File: src/rtl/nibble_seq_pkg.sv
// Shared types and constants for the nibble sequencer: FSM state encoding,
// nibble width and the modulo-16 increment helper.
package nibble_seq_pkg;

    localparam int NIBBLE_W = 4;

    typedef enum logic {
        IDLE = 1'b0,
        RUN  = 1'b1
    } seq_state_t;

    // Natural overflow of the nibble-wide add gives the modulo-16 wrap.
    function automatic logic [NIBBLE_W-1:0] nibble_next(input logic [NIBBLE_W-1:0] value);
        return value + 1'b1;
    endfunction

endpackage

File: src/rtl/btn_debounce.sv
// Pushbutton conditioner: 2-flop synchronizer, counting debouncer and a
// registered one-cycle press pulse on each accepted rising edge.
module btn_debounce #(
    parameter int DEBOUNCE_CYCLES = 16
) (
    input  logic clk,
    input  logic rst_n,
    input  logic btn,
    output logic press
);

    localparam int CNT_W = $clog2(DEBOUNCE_CYCLES + 1);
    localparam logic [CNT_W-1:0] CNT_LAST = CNT_W'(DEBOUNCE_CYCLES - 1);

    logic             sync_a;
    logic             sync_b;
    logic             level;
    logic [CNT_W-1:0] count;

    // The level flips on the DEBOUNCE_CYCLES-th consecutive mismatching cycle;
    // the press pulse is raised in the same edge, so it appears one cycle later.
    always_ff @(posedge clk or negedge rst_n) begin
        if (!rst_n) begin
            sync_a <= 1'b0;
            sync_b <= 1'b0;
            level  <= 1'b0;
            count  <= '0;
            press  <= 1'b0;
        end else begin
            sync_a <= btn;
            sync_b <= sync_a;
            press  <= 1'b0;
            if (sync_b == level) begin
                count <= '0;
            end else if (count == CNT_LAST) begin
                level <= sync_b;
                count <= '0;
                press <= sync_b;
            end else begin
                count <= count + 1'b1;
            end
        end
    end

endmodule

File: src/rtl/nibble_sequencer.sv
// Nibble sequencer: debounced step/run buttons drive a 4-bit counter either
// manually (IDLE) or from a free-running prescaler (RUN).
module nibble_sequencer
    import nibble_seq_pkg::*;
#(
    parameter int DEBOUNCE_CYCLES = 16,
    parameter int RUN_DIV         = 8
) (
    input  logic                clk,
    input  logic                rst_n,
    input  logic                btn_step,
    input  logic                btn_run,
    output logic [NIBBLE_W-1:0] a_out,
    output logic                valid,
    output logic                wrap,
    output logic                running
);

    localparam int PS_W = (RUN_DIV > 1) ? $clog2(RUN_DIV) : 1;
    localparam logic [PS_W-1:0] PS_LAST = PS_W'(RUN_DIV - 1);

    logic            step_press;
    logic            run_press;
    seq_state_t      state;
    logic [PS_W-1:0] prescale;

    btn_debounce #(
        .DEBOUNCE_CYCLES(DEBOUNCE_CYCLES)
    ) u_step_btn (
        .clk  (clk),
        .rst_n(rst_n),
        .btn  (btn_step),
        .press(step_press)
    );

    btn_debounce #(
        .DEBOUNCE_CYCLES(DEBOUNCE_CYCLES)
    ) u_run_btn (
        .clk  (clk),
        .rst_n(rst_n),
        .btn  (btn_run),
        .press(run_press)
    );

    // A run press always wins: it drops a coincident step press and
    // suppresses a coincident prescaler terminal count.
    always_ff @(posedge clk or negedge rst_n) begin
        if (!rst_n) begin
            state    <= IDLE;
            prescale <= '0;
            a_out    <= '0;
            valid    <= 1'b0;
            wrap     <= 1'b0;
            running  <= 1'b0;
        end else begin
            valid <= 1'b0;
            wrap  <= 1'b0;
            case (state)
                IDLE: begin
                    if (run_press) begin
                        state    <= RUN;
                        running  <= 1'b1;
                        prescale <= '0;
                    end else if (step_press) begin
                        a_out <= nibble_next(a_out);
                        valid <= 1'b1;
                        wrap  <= (a_out == '1);
                    end
                end
                RUN: begin
                    if (run_press) begin
                        state   <= IDLE;
                        running <= 1'b0;
                    end else if (prescale == PS_LAST) begin
                        prescale <= '0;
                        a_out    <= nibble_next(a_out);
                        valid    <= 1'b1;
                        wrap     <= (a_out == '1);
                    end else begin
                        prescale <= prescale + 1'b1;
                    end
                end
                default: begin
                    state   <= IDLE;
                    running <= 1'b0;
                end
            endcase
        end
    end

endmodule

File: config.mk
export PLATFORM = asap7
export DESIGN_NAME = nibble_sequencer
export DESIGN_NICKNAME = d
export VERILOG_FILES = /design/src/rtl/nibble_seq_pkg.sv /design/src/rtl/btn_debounce.sv /design/src/rtl/nibble_sequencer.sv
export SDC_FILE = /design/constraint.sdc
export NUM_CORES = 1
export LEC_CHECK = 0
export BUFFER_PORTS_ARGS = -buffer_cell BUFx2_ASAP7_75t_R
export CORE_MARGIN = 1
export CORE_UTILIZATION = 58
export CORNER = TC
export CTS_CLUSTER_DIAMETER = 50
export DETAILED_ROUTE_END_ITERATION = 8
export HOLD_SLACK_MARGIN = 12.0
export PLACE_DENSITY = 0.75
export SLEW_MARGIN = 20
export SYNTH_ARGS = -nofsm -noshare
export SYNTH_HDL_FRONTEND = slang
export SYNTH_SLANG_ARGS = --single-unit
File: constraint.sdc
# times in ps, capacitances in fF
create_clock -name clk -period 240 [get_ports clk]
set_input_delay 24 -clock clk [delete_from_list [all_inputs] [get_ports clk]]
set_output_delay 24 -clock clk [all_outputs]
set_load 2 [all_outputs]
==> results of run 1 <==
-- metrics by stage --
step	std cells	utilization (%)	instance area, sq um	power (uW)
after global routing	205	77.6	23.1	232
after floorplan	135	-	19.3	107
after detailed placement	189	72.5	21.6	111
final	205	77.6	23.1	224
after CTS	205	77.6	23.1	226
after global placement	189	72.5	21.6	111
-- registers in the layout, indices dropped and copies added (netlist names) --
register and flops:
u_run_btn.count 5, u_step_btn.sync_a 1, running 1, u_step_btn.level 1, u_run_btn.press 1, wrap 1, u_step_btn.press 1, u_run_btn.sync_a 1
u_step_btn.sync_b 1, a_out 4, state 1, valid 1, u_run_btn.level 1, prescale 3, u_step_btn.count 5, u_run_btn.sync_b 1
-- power breakdown --
part	internal [uW]	switching, uW
clock	66.1	46.8
sequential	89.6	3.52
combinational	8.05	9.65
-- layer usage --
layer	vias up	global-route usage (%)	share of wire, %
M7	-	0	0
M3	48	13.5	53
M4	7	2.92	8.8
M6	0	0	0
M5	0	3.49	2.7
M2	595	11.6	35
M1	423	-	-
-- path summary, 6_finish.rpt --
check	startpoint	endpoint	slack, ps	cells after the start
worst max-delay path	state	a_out[2]	18	4
worst min-delay path	rst_n	u_run_btn.count[0]	21	3
worst max register to register	state	a_out[2]	18	4
worst min register to register	u_step_btn.sync_a	u_step_btn.sync_b	48	1
max in group asynchronous	rst_n	u_step_btn.count[1]	189	3
min in group clk	btn_step	u_step_btn.sync_a	24	4
-- layout make-up --
type | count | area, sq um | area share, %
tie | 29 | 1.27 | 5.50
timing repair buffer | 23 | 1.75 | 7.58
sequential | 29 | 11.0 | 47.6
multi-input combinational | 58 | 6.20 | 26.8
inverter | 18 | 0.787 | 3.41
tap | 40 | 1.17 | 5.05
clock buffer | 8 | 0.919 | 3.98
-- layout by cell type (no fill, tap or decap) --
cell type and count:
OR2x2 2, AND4x1 3, OR3x1 3, OA211x2 1, AO21x1 4, BUFx3 5, AO32x1 1, OR4x1 2
AND2x2 5, XOR2x2 5, NOR2x1 4, NAND2x1 3, AND3x1 12, OAI21x1 4, DFFASRHQNx1 29, AND4x2 1
OA21x2 2, BUFx8 2, TIEHIx1 29, XNOR2x1 2, INVx1 18, XNOR2x2 3, AND2x4 1, BUFx2 23
BUFx10 1
-- worst min-delay path, delay by kind of cell --
family,cells,cell delay [ps]
buffers and inverters,3,85
-- kinds of logic (layout without fill, tap and decap cells) --
logic type	Yosys count	count (layout)	share of synthesized area [%]
flip-flops	29	29	60.8
AND/OR/NAND/NOR	36	36	18.3
other	1	29	0.242
AO/OA/AOI/OAI	12	12	6.93
buffers and inverters	19	49	4.75
XOR/XNOR	10	10	9.02
==> flow_summary.json, run 1 <==
{
  "vias_per_cell": 5.23,
  "yosysUniqueCellTypes": 22,
  "gp_congestion": 0.484,
  "ant_nets": 0,
  "setup_viol_count_final": 0,
  "firstDrtPassIters": 4,
  "crit_path_max_incr_delay_ps": 75,
  "leakage_uw": 0.0161,
  "clockBufferDepth": 2,
  "async_flop_share_pct": 100,
  "status": "completed",
  "avgSynthCellArea_sq_um": 0.169,
  "cts_tree": "built",
  "htree_levels": 2,
  "fin_setup_tns_ps": 0,
  "synth_top_cell_area_share_pct": 60.8,
  "wl_m4_um": 23,
  "period_share_pct": 92.7,
  "fp.coreArea_sq_um": 29.7,
  "slew_violations": 0,
  "cp-start-kind": "flip-flop",
  "clkTransAtPathRegs_ps": 27,
  "skew_ps": 4.07,
  "fill_cells": 140,
  "dp_hpwl_um": 196,
  "cts_resized": 0,
  "post-place-ws_ps": 15.3,
  "crit_chain": "OR4x1 -> OAI21x1 -> AND4x2 -> XNOR2x1",
  "synth-main-ff-cell": "DFFASRHQNx1",
  "root_buffer": "BUFx2",
  "route.detailed.drc": 0,
  "critPathKind": "reg2reg",
  "drv_cap": 0,
  "drtIter0Drc": 11,
  "synth_common_cells": "DFFASRHQNx1, INVx1, AND3x1, AND2x2, XOR2x2",
  "grtUsageTotal_pct": 6.39,
  "slew_headroom_pct": 61.8,
  "syn-cell-area_sq_um": 18.1,
  "die_y_um": 7.59,
  "grt_max_degree": 30,
  "cp_max_fo": 5,
  "grt_pass1_wl_um": 458,
  "antennaDiodeCount": 0,
  "synth.ff_latch_count": 29,
  "die_area_sq_um": 57.5,
  "end_kind": "flip-flop",
  "cts_inserted_buffers": 5,
  "core.rowCount": 20,
  "dr_total_vias": 1073,
  "io_pins": 11,
  "cts.sinks": 29,
  "synth_top_cells_by_area": "DFFASRHQNx1, AND3x1, XOR2x2, INVx1, XNOR2x2",
  "grt_pass1_vias": 1081,
  "area_delta_synth_final_pct": 27.6,
  "hold_class": "in2async",
  "slowest_stage": "DFFASRHQNx1",
  "layout.nets": 168,
  "initial_utilization_pct": 60.8,
  "synth_most_common_cell": "DFFASRHQNx1",
  "synth_top_area_cell": "DFFASRHQNx1",
  "wl_m3_um": 138,
  "finalHoldViolations": 0,
  "routed_wl_um": 260,
  "crit_required_ps": 271,
  "worst_slack_ps": 17.6,
  "cts_hold_buf": 8,
  "crit_arrival_ps": 254,
  "worst_pin_slew_ps": 122,
  "fmax_mhz": 4500,
  "ys_seq_area_share_pct": 60.8,
  "overflow": 0,
  "wl_per_cell_um": 1.27,
  "clk_latency_ps": 49,
  "drive_gt1_share_pct": 30.9,
  "postCtsSetupRepairBufs": 0,
  "powerDensity_nw_per_um2": 9690,
  "yosys_warnings": 1,
  "crit_buf_inv": 0,
  "crit_family": "simple AND/OR/NAND/NOR gates",
  "die_width_um": 7.59,
  "m2_length_um": 90,
  "irDropWorstVdd_v": 0.00647,
  "whs_ps": 20.6,
  "rsz0062_at_grt": "false",
  "portBuffers": 10,
  "synthCells": 107,
  "min_period_ps": 222
}
Power figures use the tool's default switching activity.
==> inputs of run 2 (changes only) <==
--- a/config.mk
+++ b/config.mk
@@ -6,7 +6,7 @@
 export NUM_CORES = 1
 export LEC_CHECK = 0
 export BUFFER_PORTS_ARGS = -buffer_cell BUFx2_ASAP7_75t_R
-export CORE_MARGIN = 1
+export CORE_MARGIN = 1.5
 export CORE_UTILIZATION = 58
 export CORNER = TC
 export CTS_CLUSTER_DIAMETER = 50
==> run 2 against run 1 <==
Clock skew grew 0.50 ps. Largest power group is now registers. Clock power shrank 27%. Combinational power is essentially flat. Sequential power is essentially flat. Clock-buffer cell count shrank 1. Core utilization shrank 2.1 points. Setup slack gained 1.5 ps. Highest routed layer unchanged. Sequential share of layout area grew 0.83 points. Largest cell class unchanged. Critical path depth is the same.
==> flow_summary.json, run 2 (same netlist as run 1, synthesis figures left out) <==
{
  "intPower_uw": 137,
  "portBuffers": 10,
  "worst_slack_ps": 19.1,
  "clockBufferDepth": 2,
  "gp_congestion": 0.471,
  "fp.coreArea_sq_um": 30.0,
  "core.rowCount": 20,
  "setup_viol_count_final": 0,
  "dr_total_vias": 1099,
  "rsz0062_at_grt": "false",
  "cts_tree": "built",
  "leakage_uw": 0.0154,
  "whs_ps": 21.5,
  "crit_buf_inv": 0,
  "fill_cells": 151,
  "htree_levels": 2,
  "dp_hpwl_um": 186,
  "pwr-share-comb_pct": 9.0,
  "status": "completed",
  "vias_per_cell": 5.41,
  "clkTransAtPathRegs_ps": 26,
  "fmax_mhz": 4530,
  "crit_required_ps": 273,
  "end_kind": "flip-flop",
  "drive_gt1_share_pct": 30.1,
  "grtUsageTotal_pct": 4.59,
  "reg_top3": "u_run_btn.count x5, u_step_btn.count x5, a_out x4",
  "cts_inserted_buffers": 5,
  "r2r-end": "a_out[2]",
  "crit_family": "simple AND/OR/NAND/NOR gates",
  "grt_pass1_wl_um": 441,
  "final_cell_area_sq_um": 22.7,
  "ant_nets": 0,
  "switching_share_pct": 29.4,
  "wl_m3_um": 121,
  "crit_path_max_incr_delay_ps": 76,
  "m2_length_um": 98,
  "powerDensity_nw_per_um2": 8540,
  "io_pins": 11,
  "area_delta_synth_final_pct": 25.4,
  "die_width_um": 8.59,
  "grt_max_degree": 30,
  "die_y_um": 8.59,
  "skew_ps": 4.57,
  "regArea_sq_um": 11.0,
  "min_period_ps": 221,
  "r2r_slack_ps": 19,
  "fin_setup_tns_ps": 0,
  "slew_violations": 0,
  "pwr-share-clk_pct": 42.9,
  "grt_pass1_vias": 1091,
  "cts.sinks": 29,
  "crit_arrival_ps": 254,
  "hold_class": "in2async",
  "period_share_pct": 92.0,
  "layout.nets": 167,
  "cp-start-kind": "flip-flop",
  "firstDrtPassIters": 2,
  "routed_wl_um": 251,
  "irDropWorstVdd_v": 0.00424,
  "cts_resized": 0,
  "cp_max_fo": 5,
  "post-place-ws_ps": 14.8,
  "slowest_stage": "DFFASRHQNx1",
  "drtIter0Drc": 23,
  "wl_m4_um": 25,
  "drv_cap": 0,
  "root_buffer": "BUFx2",
  "die_area_sq_um": 73.7,
  "crit_chain": "OR4x1 -> OAI21x1 -> AND4x2 -> XNOR2x1",
  "placed_area_sq_um": 21.5,
  "clk_latency_ps": 49,
  "wl_per_cell_um": 1.24,
  "critPathKind": "reg2reg",
  "ff2ff_path_depth": 4,
  "antennaDiodeCount": 0,
  "initial_utilization_pct": 60.2,
  "multiInputGateArea_sq_um": 6.20,
  "worst_pin_slew_ps": 121,
  "power.total_uw": 194,
  "route.detailed.drc": 0,
  "pwr-share-seq_pct": 48.1,
  "worstReg2RegStart": "state",
  "net-switching-power_uw": 56.9,
  "overflow": 0,
  "finalHoldViolations": 0,
  "slew_headroom_pct": 62.2,
  "layout_common_cells": "DFFASRHQNx1, TIEHIx1, BUFx2"
}
==> run 2: cell types whose count changed in the layout (fill, tap and decap cells not counted), sizes merged <==
cell / previous run / this run
BUF: 31 / 29
==> run 2: tightest hold or removal path: cells and delay by family <==
kind	cells	cell delay (ps)
buffers and inverters	3	85
==> run 2: repair_timing <==
action                    4_1_cts  5_1_grt
hold buffers                    8        0
setup buffers                   0        0
hold endpoints to repair       31        0
==> run 2: worst max-delay path by stage <==
stage	from	end	slack (ps)	cells past startpoint
6_report	state	a_out[2]	19	4
5_1_grt	state	a_out[2]	13	4
4_1_cts	state	a_out[2]	19	4
3_5_place_dp	state	a_out[2]	15	4
3_3_place_gp	state	a_out[2]	17	4
2_1_floorplan	state	a_out[2]	13	4
==> run 2: cell type report <==
class | count | share of cell area [%]
inverter | 18 | 3.47
tie | 29 | 5.59
timing repair buffer | 22 | 7.33
sequential | 29 | 48.5
multi-input combinational | 58 | 27.3
clock buffer | 7 | 2.70
tap | 40 | 5.14
==> run 2: power by group through the flow <==
stage	clock (uW)	sequential, uW	combinational, uW
floorplan	0	95.6	11.0
global placement	0	95.8	15.0
detailed placement	0	96.0	15.2
CTS	84.6	93.2	17.3
global route	89.8	93.3	18.6
finish	83.0	93.1	17.5
==> run 2: stage by stage <==
stage,std cells,utilization [%]
floorplan,135,-
global placement,188,71.6
detailed placement,188,71.6
CTS,203,75.5
global route,203,75.5
finish,203,75.5
==> run 2: metal layers <==
metal	part of all wire [%]	up-vias	global-route usage, %
M1	-	422	-
M3	48	69	9.18
M4	10	8	2.06
M6	0	0	0
M2	39	600	9.14
M5	2.4	0	2.14
M7	0	-	0
==> inputs of run 3 (changes only) <==
--- a/config.mk
+++ b/config.mk
@@ -16,4 +16,6 @@
 export SLEW_MARGIN = 20
 export SYNTH_ARGS = -nofsm -noshare
 export SYNTH_HDL_FRONTEND = slang
+export SYNTH_HIERARCHICAL = 1
+export SYNTH_MINIMUM_KEEP_SIZE = 0
 export SYNTH_SLANG_ARGS = --single-unit
==> run 3 against run 2 <==
Core utilization grew 1.1 points. Global-route usage is 0.058 points higher. Sequential cell count is the same. Clock skew decreased by 0.13 ps. Maximum frequency is 0.45% higher. Largest power group is now the clock network.
==> flow_summary.json, run 3 <==
{
  "synth_compound_area_share_pct": 7.45,
  "slew_violations": 0,
  "fmax_mhz": 4550,
  "fill_cells": 143,
  "dp.cells": 191,
  "final_cell_area_sq_um": 23.2,
  "synth_common_cells": "DFFASRHQNx1, INVx1, OAI21x1, OR3x1, AND3x1",
  "syn-cell-area_sq_um": 18.4,
  "crit_arrival_ps": 251,
  "portBuffers": 10,
  "slowest_stage": "DFFASRHQNx1",
  "grtUsageTotal_pct": 4.65,
  "vias_per_cell": 5.23,
  "irDropWorstVdd_v": 0.00553,
  "regArea_sq_um": 11.0,
  "setup_viol_count_final": 0,
  "grt_pass1_wl_um": 445,
  "drtIter0Drc": 37,
  "crit_family": "simple AND/OR/NAND/NOR gates",
  "ant_nets": 0,
  "overflow": 0,
  "cp-start-kind": "flip-flop",
  "yosys_warnings": 34,
  "clockBufferDepth": 2,
  "synth-main-ff-cell": "DFFASRHQNx1",
  "gp_congestion": 0.472,
  "antennaDiodeCount": 0,
  "crit_chain": "OR4x1 -> AO21x2 -> OR4x1 -> XNOR2x1",
  "layout.nets": 170,
  "worst-path-stages": 4,
  "synth_top_cells_by_area": "DFFASRHQNx1, INVx1, OAI21x1, XOR2x2, OR3x1",
  "wl_per_cell_um": 1.24,
  "cts.sinks": 29,
  "htree_levels": 2,
  "avgSynthCellArea_sq_um": 0.166,
  "die_y_um": 8.63,
  "grt_pass1_vias": 1072,
  "die_width_um": 8.63,
  "synth_top_cell_area_share_pct": 59.8,
  "reg_top3": "u_run_btn/count x5, u_step_btn/count x5, a_out x4",
  "crit_path_frequent_cell": "OR4x1",
  "clk_latency_ps": 49,
  "synthCells": 111,
  "worst_pin_slew_ps": 120,
  "clkTransAtPathRegs_ps": 27,
  "dr_total_vias": 1082,
  "cts_tree": "built",
  "synth_xor_area_share_pct": 7.93,
  "rsz0062_at_grt": "false",
  "drive_gt1_share_pct": 32.3,
  "fin_setup_tns_ps": 0,
  "initial_utilization_pct": 60.6,
  "dp_hpwl_um": 199,
  "ff2ff_path_depth": 4,
  "crit_buf_inv": 0,
  "powerDensity_nw_per_um2": 9710,
  "io_pins": 11,
  "crit_required_ps": 271,
  "synth.ff_latch_count": 29,
  "synth_comb_area_leader": "simple AND/OR/NAND/NOR gates",
  "synth_top_area_cell": "DFFASRHQNx1",
  "slew_headroom_pct": 62.5,
  "skew_ps": 4.43,
  "status": "completed",
  "cts_inserted_buffers": 5,
  "cp_max_fo": 5,
  "cts_resized": 0,
  "yosys.area_share.simple_pct": 17.7,
  "firstDrtPassIters": 2,
  "core.rowCount": 20,
  "synth_most_common_cell": "DFFASRHQNx1",
  "route.detailed.drc": 0,
  "period_share_pct": 91.6,
  "hold_class": "in2async",
  "end_kind": "flip-flop",
  "synthAdderAreaFrac_pct": 0,
  "layout_common_cells": "DFFASRHQNx1, TIEHIx1, BUFx2",
  "instances_no_fill": 207,
  "critPathKind": "reg2reg",
  "multiInputGateArea_sq_um": 6.08,
  "placed_area_sq_um": 21.7,
  "die_area_sq_um": 74.5,
  "finalHoldViolations": 0,
  "routed_wl_um": 256,
  "crit_path_max_incr_delay_ps": 64,
  "fp.coreArea_sq_um": 30.3,
  "area_delta_synth_final_pct": 26.3,
  "yosysUniqueCellTypes": 22,
  "async_flop_share_pct": 100,
  "leakage_uw": 0.0165,
  "root_buffer": "BUFx2",
  "ys_seq_area_share_pct": 59.8,
  "drv_cap": 0,
  "grt_max_degree": 30,
  "min_period_ps": 220
}
run 3: cell types whose count changed after synthesis, sizes merged, moves of 3 or more:
cell / before / now
AO21: 4 / 1
OAI21: 4 / 8
NOR2: 4 / 1
OR3: 3 / 7
OR4: 2 / 5
INV: 18 / 22
AND3: 12 / 6
run 3: final timing paths:
| kind | start | to | slack, ps |
|---|---|---|---|
| setup / recovery | prescale[1] | a_out[3] | 20 |
| hold / removal | rst_n | wrap | 19 |
| setup reg to reg | prescale[1] | a_out[3] | 20 |
| hold reg to reg | u_run_btn/sync_a | u_run_btn/sync_b | 45 |
| max in group asynchronous | rst_n | running | 189 |
| min in group clk | btn_run | u_run_btn/sync_a | 22 |
run 3: final cells by class:
type                    count  share of cell area [%]
clock buffers               8                    3.95
multi-input cells          55                    26.2
flip-flops and latches     29                    47.3
well taps                  40                    5.02
repair buffers             24                    7.91
tie cells                  29                    5.46
inverters                  22                    4.14
run 3: worst register-to-register path, delay by kind of cell, from the launching register on:
family	cells	stage delay, ps
flip-flops	1	64
AND/OR/NAND/NOR	2	91
AO/OA/AOI/OAI	1	33
XOR/XNOR	1	16
run 3: metrics by stage:
| step | setup slack, ps | total power (uW) | utilization (%) | hold WS (ps) |
|---|---|---|---|---|
| 3_5_place_dp | 18.0 | 112 | 71.6 | 29.5 |
| 2_1_floorplan | 7.53 | 107 | - | 2.84 |
| 3_3_place_gp | 23.2 | 112 | 71.6 | 29.5 |
| 5_1_grt | 13.8 | 233 | 76.6 | 18.1 |
| 6_report | 20.1 | 226 | 76.6 | 19.0 |
| 4_1_cts | 18.7 | 226 | 76.6 | 19.4 |
run 3: power breakdown:
group          total, uW  switching (uW)  internal, uW
registers           93.2            3.64          89.6
logic               18.6            10.1          8.47
clock network        114            47.6          66.1
run 3: repair_timing:
action | 4_1_cts | 5_1_grt
setup buffers | 0 | 0
hold endpoints to repair | 31 | 0
hold buffers | 8 | 0
run 3: cell families after synthesis:
kind of cell,after synthesis
simple gates,34
flops,29
buf+inv,24
compound gates,12
xor+xnor,9
other cells,3
run 3: layer usage:
layer  part of all wire [%]  up-vias  wire length (um)  GRT usage, %
M1                        -      428                 -             -
M3                       55       48               140          9.86
M7                        0        -                 0             0
M4                      6.6       11                17          1.88
M6                        0        0                 0             0
M2                       36      595                91          8.55
M5                      2.7        0                 7          2.45
